[config.mk]
export PLATFORM = ihp-sg13g2
export DESIGN_NAME = gecko_mem_arbiter
export DESIGN_NICKNAME = d
export VERILOG_FILES = /design/src/rtl/gecko_mem_arbiter_pkg.sv /design/src/rtl/gecko_mem_tag_fifo.sv /design/src/rtl/gecko_mem_arbiter.sv
export SDC_FILE = /design/constraint.sdc
export NUM_CORES = 1
export LEC_CHECK = 0
export BUFFER_PORTS_ARGS = -buffer_cell sg13g2_buf_2
export CAP_MARGIN = 20
export CORE_MARGIN = 30
export CORE_UTILIZATION = 40
export DETAILED_ROUTE_END_ITERATION = 8
export GPL_TIMING_DRIVEN = 0
export HOLD_SLACK_MARGIN = 0.15
export PLACE_DENSITY_LB_ADDON = 0.12
export SKIP_CTS_REPAIR_TIMING = 1
export SYNTH_ARGS = -nofsm -noshare
export SYNTH_HDL_FRONTEND = slang
export SYNTH_SLANG_ARGS = --single-unit
[constraint.sdc]
create_clock -name clk -period 2.44 [get_ports clk]
set_input_delay 0.61 -clock clk [delete_from_list [all_inputs] [get_ports clk]]
set_output_delay 0.61 -clock clk [all_outputs]
set_load 0.05 [all_outputs]
[src/rtl/gecko_mem_arbiter_pkg.sv]
// gecko: shared types for the gecko memory arbiter slice
package gecko;
  typedef enum logic {
    GECKO_MEM_SRC_INST = 1'b0,
    GECKO_MEM_SRC_DATA = 1'b1
  } gecko_mem_src_t;
  localparam int GECKO_MEM_DATA_W = 32;
  localparam int GECKO_MEM_BE_W = 4;
  function automatic gecko_mem_src_t rr_pick(gecko_mem_src_t last, logic inst_v, logic data_v);
    if (inst_v && data_v)
      return (last == GECKO_MEM_SRC_DATA) ? GECKO_MEM_SRC_INST : GECKO_MEM_SRC_DATA;
    if (data_v)
      return GECKO_MEM_SRC_DATA;
    return GECKO_MEM_SRC_INST;
  endfunction
endpackage

[src/rtl/gecko_mem_tag_fifo.sv]
// gecko_mem_tag_fifo: in-order source-tag fifo tracking outstanding memory requests
module gecko_mem_tag_fifo
  import gecko::*;
#(
  parameter int DEPTH = 4
) (
  input  logic clk,
  input  logic rst,
  input  logic push,
  input  logic push_tag,
  input  logic pop,
  output logic head_tag,
  output logic empty,
  output logic full
);
  localparam int PW = $clog2(DEPTH);
  logic tags [DEPTH];
  logic [PW-1:0] wr_ptr, rd_ptr;
  logic [PW:0] count;
  always_ff @(posedge clk) begin
    if (!rst) begin
      wr_ptr <= '0;
      rd_ptr <= '0;
      count <= '0;
    end else begin
      if (push) wr_ptr <= wr_ptr + 1'b1;
      if (pop) rd_ptr <= rd_ptr + 1'b1;
      count <= count + (PW+1)'(push) - (PW+1)'(pop);
    end
  end
  always_ff @(posedge clk)
    if (push) tags[wr_ptr] <= push_tag;
  always_comb begin
    head_tag = tags[rd_ptr];
    empty = count == '0;
    full = count == (PW+1)'(DEPTH);
  end
endmodule

[src/rtl/gecko_mem_arbiter.sv]
// gecko_mem_arbiter: round-robin merge of inst/data requests onto one in-order memory port
module gecko_mem_arbiter
  import gecko::*;
#(
  parameter int MAX_OUTSTANDING = 4,
  parameter int ADDR_WIDTH = 32
) (
  input  logic                    clk,
  input  logic                    rst,
  input  logic                    inst_request_valid,
  output logic                    inst_request_ready,
  input  logic                    inst_request_read_enable,
  input  logic [3:0]              inst_request_write_enable,
  input  logic [ADDR_WIDTH-1:0]   inst_request_addr,
  input  logic [31:0]             inst_request_data,
  output logic                    inst_result_valid,
  input  logic                    inst_result_ready,
  output logic [31:0]             inst_result_data,
  input  logic                    data_request_valid,
  output logic                    data_request_ready,
  input  logic                    data_request_read_enable,
  input  logic [3:0]              data_request_write_enable,
  input  logic [ADDR_WIDTH-1:0]   data_request_addr,
  input  logic [31:0]             data_request_data,
  output logic                    data_result_valid,
  input  logic                    data_result_ready,
  output logic [31:0]             data_result_data,
  output logic                    mem_request_valid,
  input  logic                    mem_request_ready,
  output logic                    mem_request_read_enable,
  output logic [3:0]              mem_request_write_enable,
  output logic [ADDR_WIDTH-1:0]   mem_request_addr,
  output logic [31:0]             mem_request_data,
  input  logic                    mem_result_valid,
  output logic                    mem_result_ready,
  input  logic [31:0]             mem_result_data
);
  gecko_mem_src_t last_src, grant_src, head_src;
  logic can_load, grant, sel_data, fifo_empty, fifo_full, head_tag, res_ok, mem_result_fire;
  always_comb begin
    can_load = !mem_request_valid || mem_request_ready;
    grant_src = rr_pick(last_src, inst_request_valid, data_request_valid);
    sel_data = grant_src == GECKO_MEM_SRC_DATA;
    grant = rst && can_load && !fifo_full && (inst_request_valid || data_request_valid);
    inst_request_ready = grant && !sel_data;
    data_request_ready = grant && sel_data;
    head_src = gecko_mem_src_t'(head_tag);
    res_ok = rst && !fifo_empty;
    inst_result_valid = res_ok && mem_result_valid && head_src == GECKO_MEM_SRC_INST;
    data_result_valid = res_ok && mem_result_valid && head_src == GECKO_MEM_SRC_DATA;
    inst_result_data = mem_result_data;
    data_result_data = mem_result_data;
    mem_result_ready = res_ok && (head_src == GECKO_MEM_SRC_DATA ? data_result_ready : inst_result_ready);
    mem_result_fire = mem_result_valid && mem_result_ready;
  end
  always_ff @(posedge clk) begin
    if (!rst) begin
      mem_request_valid <= 1'b0;
      last_src <= GECKO_MEM_SRC_INST;
    end else begin
      if (can_load) mem_request_valid <= grant;
      if (grant) last_src <= grant_src;
    end
  end
  // payload needs no reset: it is only observed while mem_request_valid is high
  always_ff @(posedge clk)
    if (grant) begin
      mem_request_read_enable <= sel_data ? data_request_read_enable : inst_request_read_enable;
      mem_request_write_enable <= sel_data ? data_request_write_enable : inst_request_write_enable;
      mem_request_addr <= sel_data ? data_request_addr : inst_request_addr;
      mem_request_data <= sel_data ? data_request_data : inst_request_data;
    end
  gecko_mem_tag_fifo #(.DEPTH(MAX_OUTSTANDING)) u_tag_fifo (
    .clk      (clk),
    .rst      (rst),
    .push     (grant),
    .push_tag (grant_src),
    .pop      (mem_result_fire),
    .head_tag (head_tag),
    .empty    (fifo_empty),
    .full     (fifo_full)
  );
endmodule

==> flow_metrics.py, run 1 <==
metrics = {
    "final_layout": {
        "drive_gt1_frac": 0.392,
        "instances_no_fill": 846,
        "syn2layout_area_growth_pct": 50.8,
        "stdcell_area_um2": 11400,
        "diodes": 0,
        "final_cell_mix": "297 x buf_2, 88 x buf_1, 84 x dfrbpq_1, 84 x tiehi, 70 x inv_1",
        "layout.nets": 1014,
        "fin_util": 0.612,
        "final_common_cell": "buf_2",
    },
    "power_and_ir_drop": {
        "p_total_mw": 4.53,
        "p_per_area_nw_per_um2": 397,
        "p_leak_nw": 524,
        "vdd_ir_drop_max_v": 0.00424,
    },
    "die": {
        "io_pins": 317,
        "dieArea_um2": 39000,
        "die_x_um": 197,
        "nWellTaps": 0,
        "die_h_um": 197,
        "coreArea_um2": 18600,
        "row_count": 36,
        "start_util": 0.406,
    },
    "status": {
        "status": "complete, but fails checks",
        "violations": "max-fanout violations",
    },
    "yosys": {
        "ys_seq_elements": 84,
        "yosysWarnings": 1,
        "synthTopCellsByArea": "dfrbpq_1 54%, mux2_1 11%, a22oi_1 7.3%, buf_1 6.3%, o21ai_1 6.1%",
        "synthCells": 426,
        "synth.avg_cell_area_um2": 17.7,
        "synth_cell_types": 30,
        "synth_top_area_frac": 0.544,
        "ys_seq_area_frac": 0.544,
        "yosysTopAreaCell": "dfrbpq_1",
        "synthesis.area_um2": 7560,
    },
    "placement": {
        "gp_congestion": 0.608,
        "numPlacedInstances": 814,
        "numPortBuffers": 284,
        "placed_cell_area_um2": 10900,
        "hpwl_um": 22500,
    },
    "route": {
        "route.detailed.drc": 0,
        "drt_first_pass_iters": 4,
        "topRoutingLayerUsed": "Metal4",
        "wl_metal2_um": 14600,
        "finalWirelength_um": 25700,
        "metal4WireLength_um": 175,
        "metal3_length_um": 10900,
        "final_antenna_net_count": 0,
        "num_vias": 4075,
        "wl_per_cell_um": 30.4,
        "viasPerCell": 4.82,
        "dr.first_iter.drc_count": 184,
    },
    "clock_network": {
        "cts_buffers": 17,
        "clockBufferDepth": 2,
        "cts_tree": "done",
        "cts.sinks": 84,
        "cts.clk_slew.worst_paths_ns": 0.03,
        "htreeDepth": 4,
        "cts-root-buf": "buf_4",
        "clock_latency_ns": 0.33,
    },
    "global_route": {
        "antenna_found_initial": 0,
        "grt_use_total": 0.0849,
        "grt_max_degree": 17,
        "grt_pass1_wl_um": 35100,
        "overflow": 0,
        "grt_pass1_vias": 4283,
    },
    "timing": {
        "tightest_slew_ns": 0.309,
        "slew_headroom": 0.877,
        "skew_ns": 0.00378,
        "fin_tns_setup_ns": 0,
        "max_clock_freq_ghz": 0.427,
        "fin_crit_ns": 2.34,
        "setup_viol": 0,
        "finalCritPeriodShare": 0.960,
        "slew_violations": 0,
        "drv_fanout": 1,
        "hold_viol": 0,
    },
    "worst_setup_path": {
        "start_kind": "primary input",
        "worst-setup-path-type": "primary input to output port",
        "slowest_stage": "and2_2",
        "crit_path_end_kind": "output port",
        "cp_max_fo": 8,
        "cpMostUsedCell": "buf_4",
        "path_cells": "buf_2 > inv_4 > buf_4 > a221oi_1 > buf_2 > buf_4 > and2_2 > nand2b_2 > buf_8 > buf_8 > buf_4 > inv_1 > buf_4",
        "critPathArrivalTime_ns": 1.73,
        "max_stage_delay_ns": 0.12,
        "cp.required_ns": 1.83,
    },
    "run": {
        "drv_cap": 0,
    },
    "worst_hold_path": {
        "hold_class": "register to register",
    },
}
==> Yosys cell counts (all sizes together) <==
cell / instances
nand2b: 1
or2: 1
a22oi: 51
nor3: 2
nor2b: 1
a21oi: 5
inv: 59
a21o: 4
dfrbpq: 84
nor2: 7
and3: 3
mux2: 45
and2: 5
mux4: 1
buf: 89
o21ai: 51
nand4: 1
tiehi: 1
a221oi: 1
nand2: 4
nand3: 5
xnor2: 3
or3: 2
==> per-layer routing <==
| layer | global-route usage | up-vias |
|---|---|---|
| Metal2 | 0.219 | 1848 |
| Metal5 | 0 | - |
| Metal4 | 0 | 0 |
| Metal1 | - | 2197 |
| Metal3 | 0.131 | 30 |
==> state kept, by name (all words and copies together), names as in the netlist, named ones only <==
signal                    count
u_tag_fifo.rd_ptr             2
u_tag_fifo.wr_ptr             2
mem_request_data             32
mem_request_write_enable      4
last_src                      1
mem_request_valid             1
u_tag_fifo.tags               4
mem_request_read_enable       1
mem_request_addr             32
u_tag_fifo.count              3
==> area by class of cell <==
type | count | area [um2]
Clock inverter | 12 | 65.3
Inverter | 59 | 327
Timing Repair Buffer | 309 | 2790
Fill cell | 1012 | 7220
Clock buffer | 17 | 392
Tie cell | 84 | 610
Multi-Input combinational cell | 193 | 2330
Buffer | 88 | 777
Sequential cell | 84 | 4120
==> kinds of logic after synthesis <==
| family | share of synthesized area |
|---|---|
| flip-flops | 0.544 |
| multiplexers | 0.113 |
| AND/OR/NAND/NOR | 0.0394 |
| buffers and inverters | 0.147 |
| other | 0.000960 |
| AO/OA/AOI/OAI | 0.149 |
| XOR/XNOR | 0.00576 |
==> through the flow <==
stage | hold slack (ns) | worst slack [ns]
after floorplan | 0.288 | 0.357
after global placement | 0.297 | 0.203
after detailed placement | 0.311 | -0.245
after CTS | 0.322 | -0.259
after global routing | 0.325 | -0.00192
final | 0.319 | 0.0967
==> worst max-delay path: cells and delay by family <==
kind | cells | cell delay (ns)
compound gates | 1 | 0.09
buf+inv | 10 | 0.85
simple gates | 2 | 0.18
==> power breakdown <==
group | internal, mW | switching, mW | total [mW]
sequential | 2.24 | 0.102 | 2.34
combinational | 0.451 | 0.867 | 1.32
clock | 0.509 | 0.364 | 0.873
==> path summary, 6_finish.rpt <==
path | startpoint | end | slack (ns) | cells past startpoint
worst min register to register | u_tag_fifo.tags[3] | u_tag_fifo.tags[3] | 0.32 | 1
worst max-delay path | rst | inst_request_ready | 0.1 | 13
worst min-delay path | u_tag_fifo.tags[3] | u_tag_fifo.tags[3] | 0.32 | 1
worst max register to register | u_tag_fifo.count[0] | mem_request_write_enable[0] | 0.89 | 11
(Power assumes the default switching activity.)
==> run 2: changes to the inputs <==
--- a/config.mk
+++ b/config.mk
@@ -13,6 +13,7 @@
 export GPL_TIMING_DRIVEN = 0
 export HOLD_SLACK_MARGIN = 0.15
 export PLACE_DENSITY_LB_ADDON = 0.12
+export RECOVER_POWER = 50
 export SKIP_CTS_REPAIR_TIMING = 1
 export SYNTH_ARGS = -nofsm -noshare
 export SYNTH_HDL_FRONTEND = slang
==> run 2 against run 1 <==
The flow still finishes with violations (max-fanout violations). Clock power barely moved. Design area about the same. Hold slack unchanged. Maximum frequency unchanged. First-iteration DRC count is the same. Via count is the same. Critical path depth unchanged. Cell count is the same. Worst setup slack unchanged. Sequential share of layout area barely moved. Global-route usage is the same. Critical path type unchanged.
==> flow_metrics.py, run 2 (synthesized netlist as in run 1, its figures left out) <==
metrics = {
    "worst_setup_path": {
        "cp.depth": 13,
        "cpMostUsedCell": "buf_4",
        "start_kind": "primary input",
        "cp_max_fo": 8,
        "crit_path_end_kind": "output port",
        "max_stage_delay_ns": 0.12,
        "critPathArrivalTime_ns": 1.73,
        "cp.required_ns": 1.83,
        "path_cells": "buf_2 > inv_4 > buf_4 > a221oi_1 > buf_2 > buf_4 > and2_2 > nand2b_2 > buf_8 > buf_8 > buf_4 > inv_1 > buf_4",
        "cp_top_family": "buffers and inverters",
        "slowest_stage": "and2_2",
        "critPathBufInv": 10,
        "worst-setup-path-type": "primary input to output port",
        "reg2reg_depth": 11,
    },
    "die": {
        "die_x_um": 197,
        "coreArea_um2": 18600,
        "nWellTaps": 0,
        "start_util": 0.406,
        "dieArea_um2": 39000,
        "row_count": 36,
        "die_h_um": 197,
        "io_pins": 317,
    },
    "power_and_ir_drop": {
        "sw_frac_of_total": 0.294,
        "internal_power_mw": 3.19,
        "p_leak_nw": 524,
        "p_seq_frac": 0.516,
        "p_per_area_nw_per_um2": 397,
        "vdd_ir_drop_max_v": 0.00424,
        "power_frac_clock": 0.193,
        "power_switching_mw": 1.33,
        "comb_power_share": 0.291,
    },
    "timing": {
        "max_clock_freq_ghz": 0.427,
        "hold_viol": 0,
        "finalCritPeriodShare": 0.960,
        "setup_viol": 0,
        "drv_fanout": 1,
        "tightest_slew_ns": 0.309,
        "fin_crit_ns": 2.34,
        "slew_violations": 0,
        "finalWorstSetupSlack_ns": 0.0967,
        "slew_headroom": 0.877,
        "skew_ns": 0.00378,
    },
    "placement": {
        "gp_congestion": 0.608,
        "numPortBuffers": 284,
        "numPlacedInstances": 814,
        "pre_cts_ws_ns": -0.245,
        "hpwl_um": 22500,
    },
    "global_route": {
        "grt_use_metal3": 0.131,
        "grt_pass1_wl_um": 35100,
        "grt_max_degree": 17,
        "grt_use_metal4": 0,
        "grt_use_total": 0.0849,
        "antenna_found_initial": 0,
        "overflow": 0,
        "use_metal2": 0.219,
        "grt_pass1_vias": 4283,
        "top_usage_layer": "Metal2",
    },
    "clock_network": {
        "cts_tree": "done",
        "cts.clk_slew.worst_paths_ns": 0.03,
        "htreeDepth": 4,
        "cts-root-buf": "buf_4",
        "clockBufferDepth": 2,
        "clock_latency_ns": 0.33,
        "cts.sinks": 84,
        "cts_buffers": 17,
    },
    "status": {
        "status": "complete, but fails checks",
        "violations": "max-fanout violations",
    },
    "final_layout": {
        "final_cell_mix": "297 x buf_2, 88 x buf_1, 84 x dfrbpq_1, 84 x tiehi, 70 x inv_1",
        "largestRegisters": "mem_request_addr x32, mem_request_data x32",
        "diodes": 0,
        "syn2layout_area_growth_pct": 50.7,
        "instances_no_fill": 846,
        "layout.nets": 1014,
        "final_common_cell": "buf_2",
        "drive_gt1_frac": 0.390,
        "fillCellCount": 1014,
    },
    "route": {
        "num_vias": 4075,
        "wl_per_cell_um": 30.4,
        "dr.first_iter.drc_count": 184,
        "route.detailed.drc": 0,
        "final_antenna_net_count": 0,
        "drt_first_pass_iters": 4,
        "finalWirelength_um": 25700,
        "viasPerCell": 4.82,
    },
    "worst_hold_path": {
        "hold_class": "register to register",
        "hold_depth": 1,
    },
    "run": {
        "drv_cap": 0,
    },
}
## run 2: cell count changes in the layout (fill, tap and decap cells not counted)
cell / previous run / this run
and2_1: 3 / 4
and2_2: 2 / 1
mux2_1: 44 / 45
mux2_2: 1 / 0
## run 2: worst paths after layout
check	from	endpoint	slack, ns
worst max-delay path	rst	inst_request_ready	0.1
worst min-delay path	u_tag_fifo.tags[3]	u_tag_fifo.tags[3]	0.32
worst max register to register	u_tag_fifo.count[0]	mem_request_write_enable[0]	0.89
worst min register to register	u_tag_fifo.tags[3]	u_tag_fifo.tags[3]	0.32
## run 2: stage by stage
step                      total power, mW   util  area, um2  TNS [ns]  hold slack, ns
after CTS                            4.56  0.610      11300    -0.259           0.322
final                                4.53  0.612      11400         0           0.319
after detailed placement             3.68  0.585      10900    -0.245           0.311
after floorplan                      3.20      -       8160         0           0.288
after global placement               3.64  0.577      10700         0           0.297
after global routing                 4.71  0.612      11400  -0.00192           0.325
## run 2: power groups by stage
stage | clock network (mW) | logic, mW | registers [mW]
3_5_place_dp | 0 | 1.32 | 2.36
2_1_floorplan | 0 | 0.442 | 2.76
3_3_place_gp | 0 | 1.29 | 2.35
5_1_grt | 0.956 | 1.39 | 2.36
4_1_cts | 0.902 | 1.32 | 2.34
6_report | 0.873 | 1.32 | 2.34
## run 2: layer usage
| metal | part of all wire | up-vias | wire (um) |
|---|---|---|---|
| Metal5 | 0 | - | 0 |
| Metal4 | 0.0068 | 0 | 175 |
| Metal3 | 0.43 | 30 | 10900 |
| Metal2 | 0.57 | 1848 | 14600 |
| Metal1 | - | 2197 | - |
## run 2: worst register-to-register path, stage delays in order (launching register included)
cell	delay (ns)
dfrbpq_1	0.23
nor2_1	0.06
a221oi_1	0.12
buf_2	0.11
buf_4	0.10
nand2_1	0.05
buf_2	0.09
buf_1	0.17
buf_2	0.13
buf_1	0.15
a22oi_1	0.14
o21ai_1	0.07
## run 2: area by class of cell
type	count	area [um2]	area share
buffer	88	777	0.0682
clock buffer	17	392	0.0344
clock inverter	12	65.3	0.00573
inverter	59	327	0.0287
multi-input combinational	193	2320	0.204
sequential	84	4120	0.361
tie	84	610	0.0535
timing repair buffer	309	2790	0.244
==> run 3: changes to the inputs <==
--- a/config.mk
+++ b/config.mk
@@ -5,11 +5,10 @@
 export SDC_FILE = /design/constraint.sdc
 export NUM_CORES = 1
 export LEC_CHECK = 0
-export BUFFER_PORTS_ARGS = -buffer_cell sg13g2_buf_2
 export CAP_MARGIN = 20
-export CORE_MARGIN = 30
 export CORE_UTILIZATION = 40
 export DETAILED_ROUTE_END_ITERATION = 8
+export DONT_BUFFER_PORTS = 1
 export GPL_TIMING_DRIVEN = 0
 export HOLD_SLACK_MARGIN = 0.15
 export PLACE_DENSITY_LB_ADDON = 0.12
==> run 3 against run 2 <==
Design area fell by 23%. Register-to-register slack lost 0.10 ns. Count of clock-buffer cells in the layout unchanged. Critical endpoint unchanged. Sequential share of layout area is 11 points higher. The run still ends with max-fanout violations unresolved. Clock power hardly changed.
==> flow_metrics.py, run 3 (synthesized netlist as in run 1, its figures left out) <==
metrics = {
    "global_route": {
        "overflow": 0,
        "grt_pass1_vias": 3225,
        "grt_use_metal4": 0,
        "use_metal2": 0.189,
        "antenna_found_initial": 0,
        "grt_pass1_wl_um": 24800,
        "grt_use_total": 0.0770,
        "top_usage_layer": "Metal2",
        "grt_max_degree": 17,
        "grt_use_metal3": 0.125,
    },
    "final_layout": {
        "diodes": 0,
        "syn2layout_area_growth_pct": 16.1,
        "final_common_cell": "buf_1",
        "drive_gt1_frac": 0.0821,
        "largestRegisters": "mem_request_addr x32, mem_request_data x32",
        "final_cell_mix": "86 x buf_1, 84 x dfrbpq_1, 84 x tiehi",
        "layout.nets": 728,
    },
    "status": {
        "status": "complete, but fails checks",
        "violations": "max-fanout violations",
    },
    "die": {
        "coreArea_um2": 18600,
        "io_pins": 317,
        "die_h_um": 172,
        "row_count": 36,
        "start_util": 0.406,
        "dieArea_um2": 29700,
        "die_x_um": 172,
        "nWellTaps": 0,
    },
    "route": {
        "final_antenna_net_count": 0,
        "num_vias": 3041,
        "wl_per_cell_um": 32.3,
        "finalWirelength_um": 18100,
        "route.detailed.drc": 0,
        "dr.first_iter.drc_count": 144,
        "drt_first_pass_iters": 4,
        "viasPerCell": 5.43,
    },
    "worst_setup_path": {
        "start_kind": "primary input",
        "critPathArrivalTime_ns": 1.71,
        "reg2reg_to": "mem_request_addr[20]",
        "worst-setup-path-type": "primary input to output port",
        "cpMostUsedCell": "buf_2",
        "cp.required_ns": 1.83,
        "r2r_slack_ns": 0.79,
        "cp_max_fo": 8,
        "path_cells": "inv_4 > buf_2 > a221oi_1 > buf_2 > buf_2 > and2_1 > buf_2 > nand2b_2 > buf_8 > buf_8 > buf_2 > inv_4",
        "crit_path_end_kind": "output port",
        "max_stage_delay_ns": 0.12,
        "reg2reg_depth": 10,
        "slowest_stage": "buf_2",
        "rr_startpoint": "mem_request_valid",
    },
    "timing": {
        "max_clock_freq_ghz": 0.430,
        "fin_crit_ns": 2.32,
        "grt_setup_unrepaired": "no",
        "finalWorstSetupSlack_ns": 0.116,
        "drv_fanout": 1,
        "skew_ns": 0.00878,
        "slew_headroom": 0.820,
        "fin_tns_setup_ns": 0,
        "setup_viol": 0,
        "finalCritPeriodShare": 0.952,
        "hold_viol": 0,
        "slew_violations": 0,
        "tightest_slew_ns": 0.452,
    },
    "worst_hold_path": {
        "hold_depth": 2,
        "min_from": "last_src",
        "hold_class": "register to register",
        "hold_end": "last_src",
    },
    "placement": {
        "gp_congestion": 0.596,
        "hpwl_um": 15500,
        "pre_cts_ws_ns": -0.161,
        "numPortBuffers": 0,
    },
    "clock_network": {
        "cts_buffers": 17,
        "cts.clk_slew.worst_paths_ns": 0.03,
        "clockBufferDepth": 2,
        "cts-root-buf": "buf_4",
        "cts_tree": "done",
        "cts.sinks": 84,
        "clock_latency_ns": 0.34,
        "htreeDepth": 4,
    },
    "run": {
        "drv_cap": 0,
    },
    "power_and_ir_drop": {
        "p_leak_nw": 653,
        "vdd_ir_drop_max_v": 0.00709,
        "p_per_area_nw_per_um2": 479,
    },
}
run 3: cell count changes in the layout (fill, tap and decap cells not counted), sizes merged:
cell,delta
buf,-286
run 3: metrics by stage:
stage	hold WS [ns]	total power, mW	utilization	std cells	cell area, um2
after global placement	0.298	3.33	0.438	509	8160
after CTS	0.310	4.25	0.471	559	8770
final	0.309	4.20	0.472	560	8780
after detailed placement	0.301	3.36	0.447	530	8320
after floorplan	0.288	3.20	-	509	8160
after global routing	0.321	4.37	0.472	560	8780
run 3: how the worst max path moves through the flow:
stage,start,end,slack (ns),cells past startpoint
floorplan,mem_request_ready,inst_request_ready,0.36,9
global placement,mem_request_ready,inst_request_ready,0.26,9
detailed placement,rst,inst_request_ready,-0.16,12
CTS,rst,inst_request_ready,-0.17,12
global route,rst,inst_request_ready,0.01,12
finish,rst,inst_request_ready,0.12,12
run 3: layer usage:
layer / vias up / wire [um] / share of wire
Metal1: 1629 / - / -
Metal2: 1368 / 10100 / 0.56
Metal3: 44 / 7830 / 0.43
Metal4: 0 / 201 / 0.011
Metal5: - / 0 / 0
run 3: where the power goes:
group	switching, mW	internal, mW
Clock	0.366	0.509
Sequential	0.566	2.24
Combinational	0.299	0.222
run 3: area by class of cell:
class,instances,area [um2]
Buffer,89,778
Clock buffer,17,392
Clock inverter,12,65.3
Fill cell,1125,9840
Inverter,59,332
Multi-Input combinational cell,193,2320
Sequential cell,84,4120
Tie cell,84,610
Timing Repair Buffer,22,165
run 3: critical path, delay by kind of cell:
kind | cells | cell delay (ns)
AOI/OAI and AO/OA | 1 | 0.10
and+or+nand+nor | 2 | 0.16
buffers and inverters | 9 | 0.84
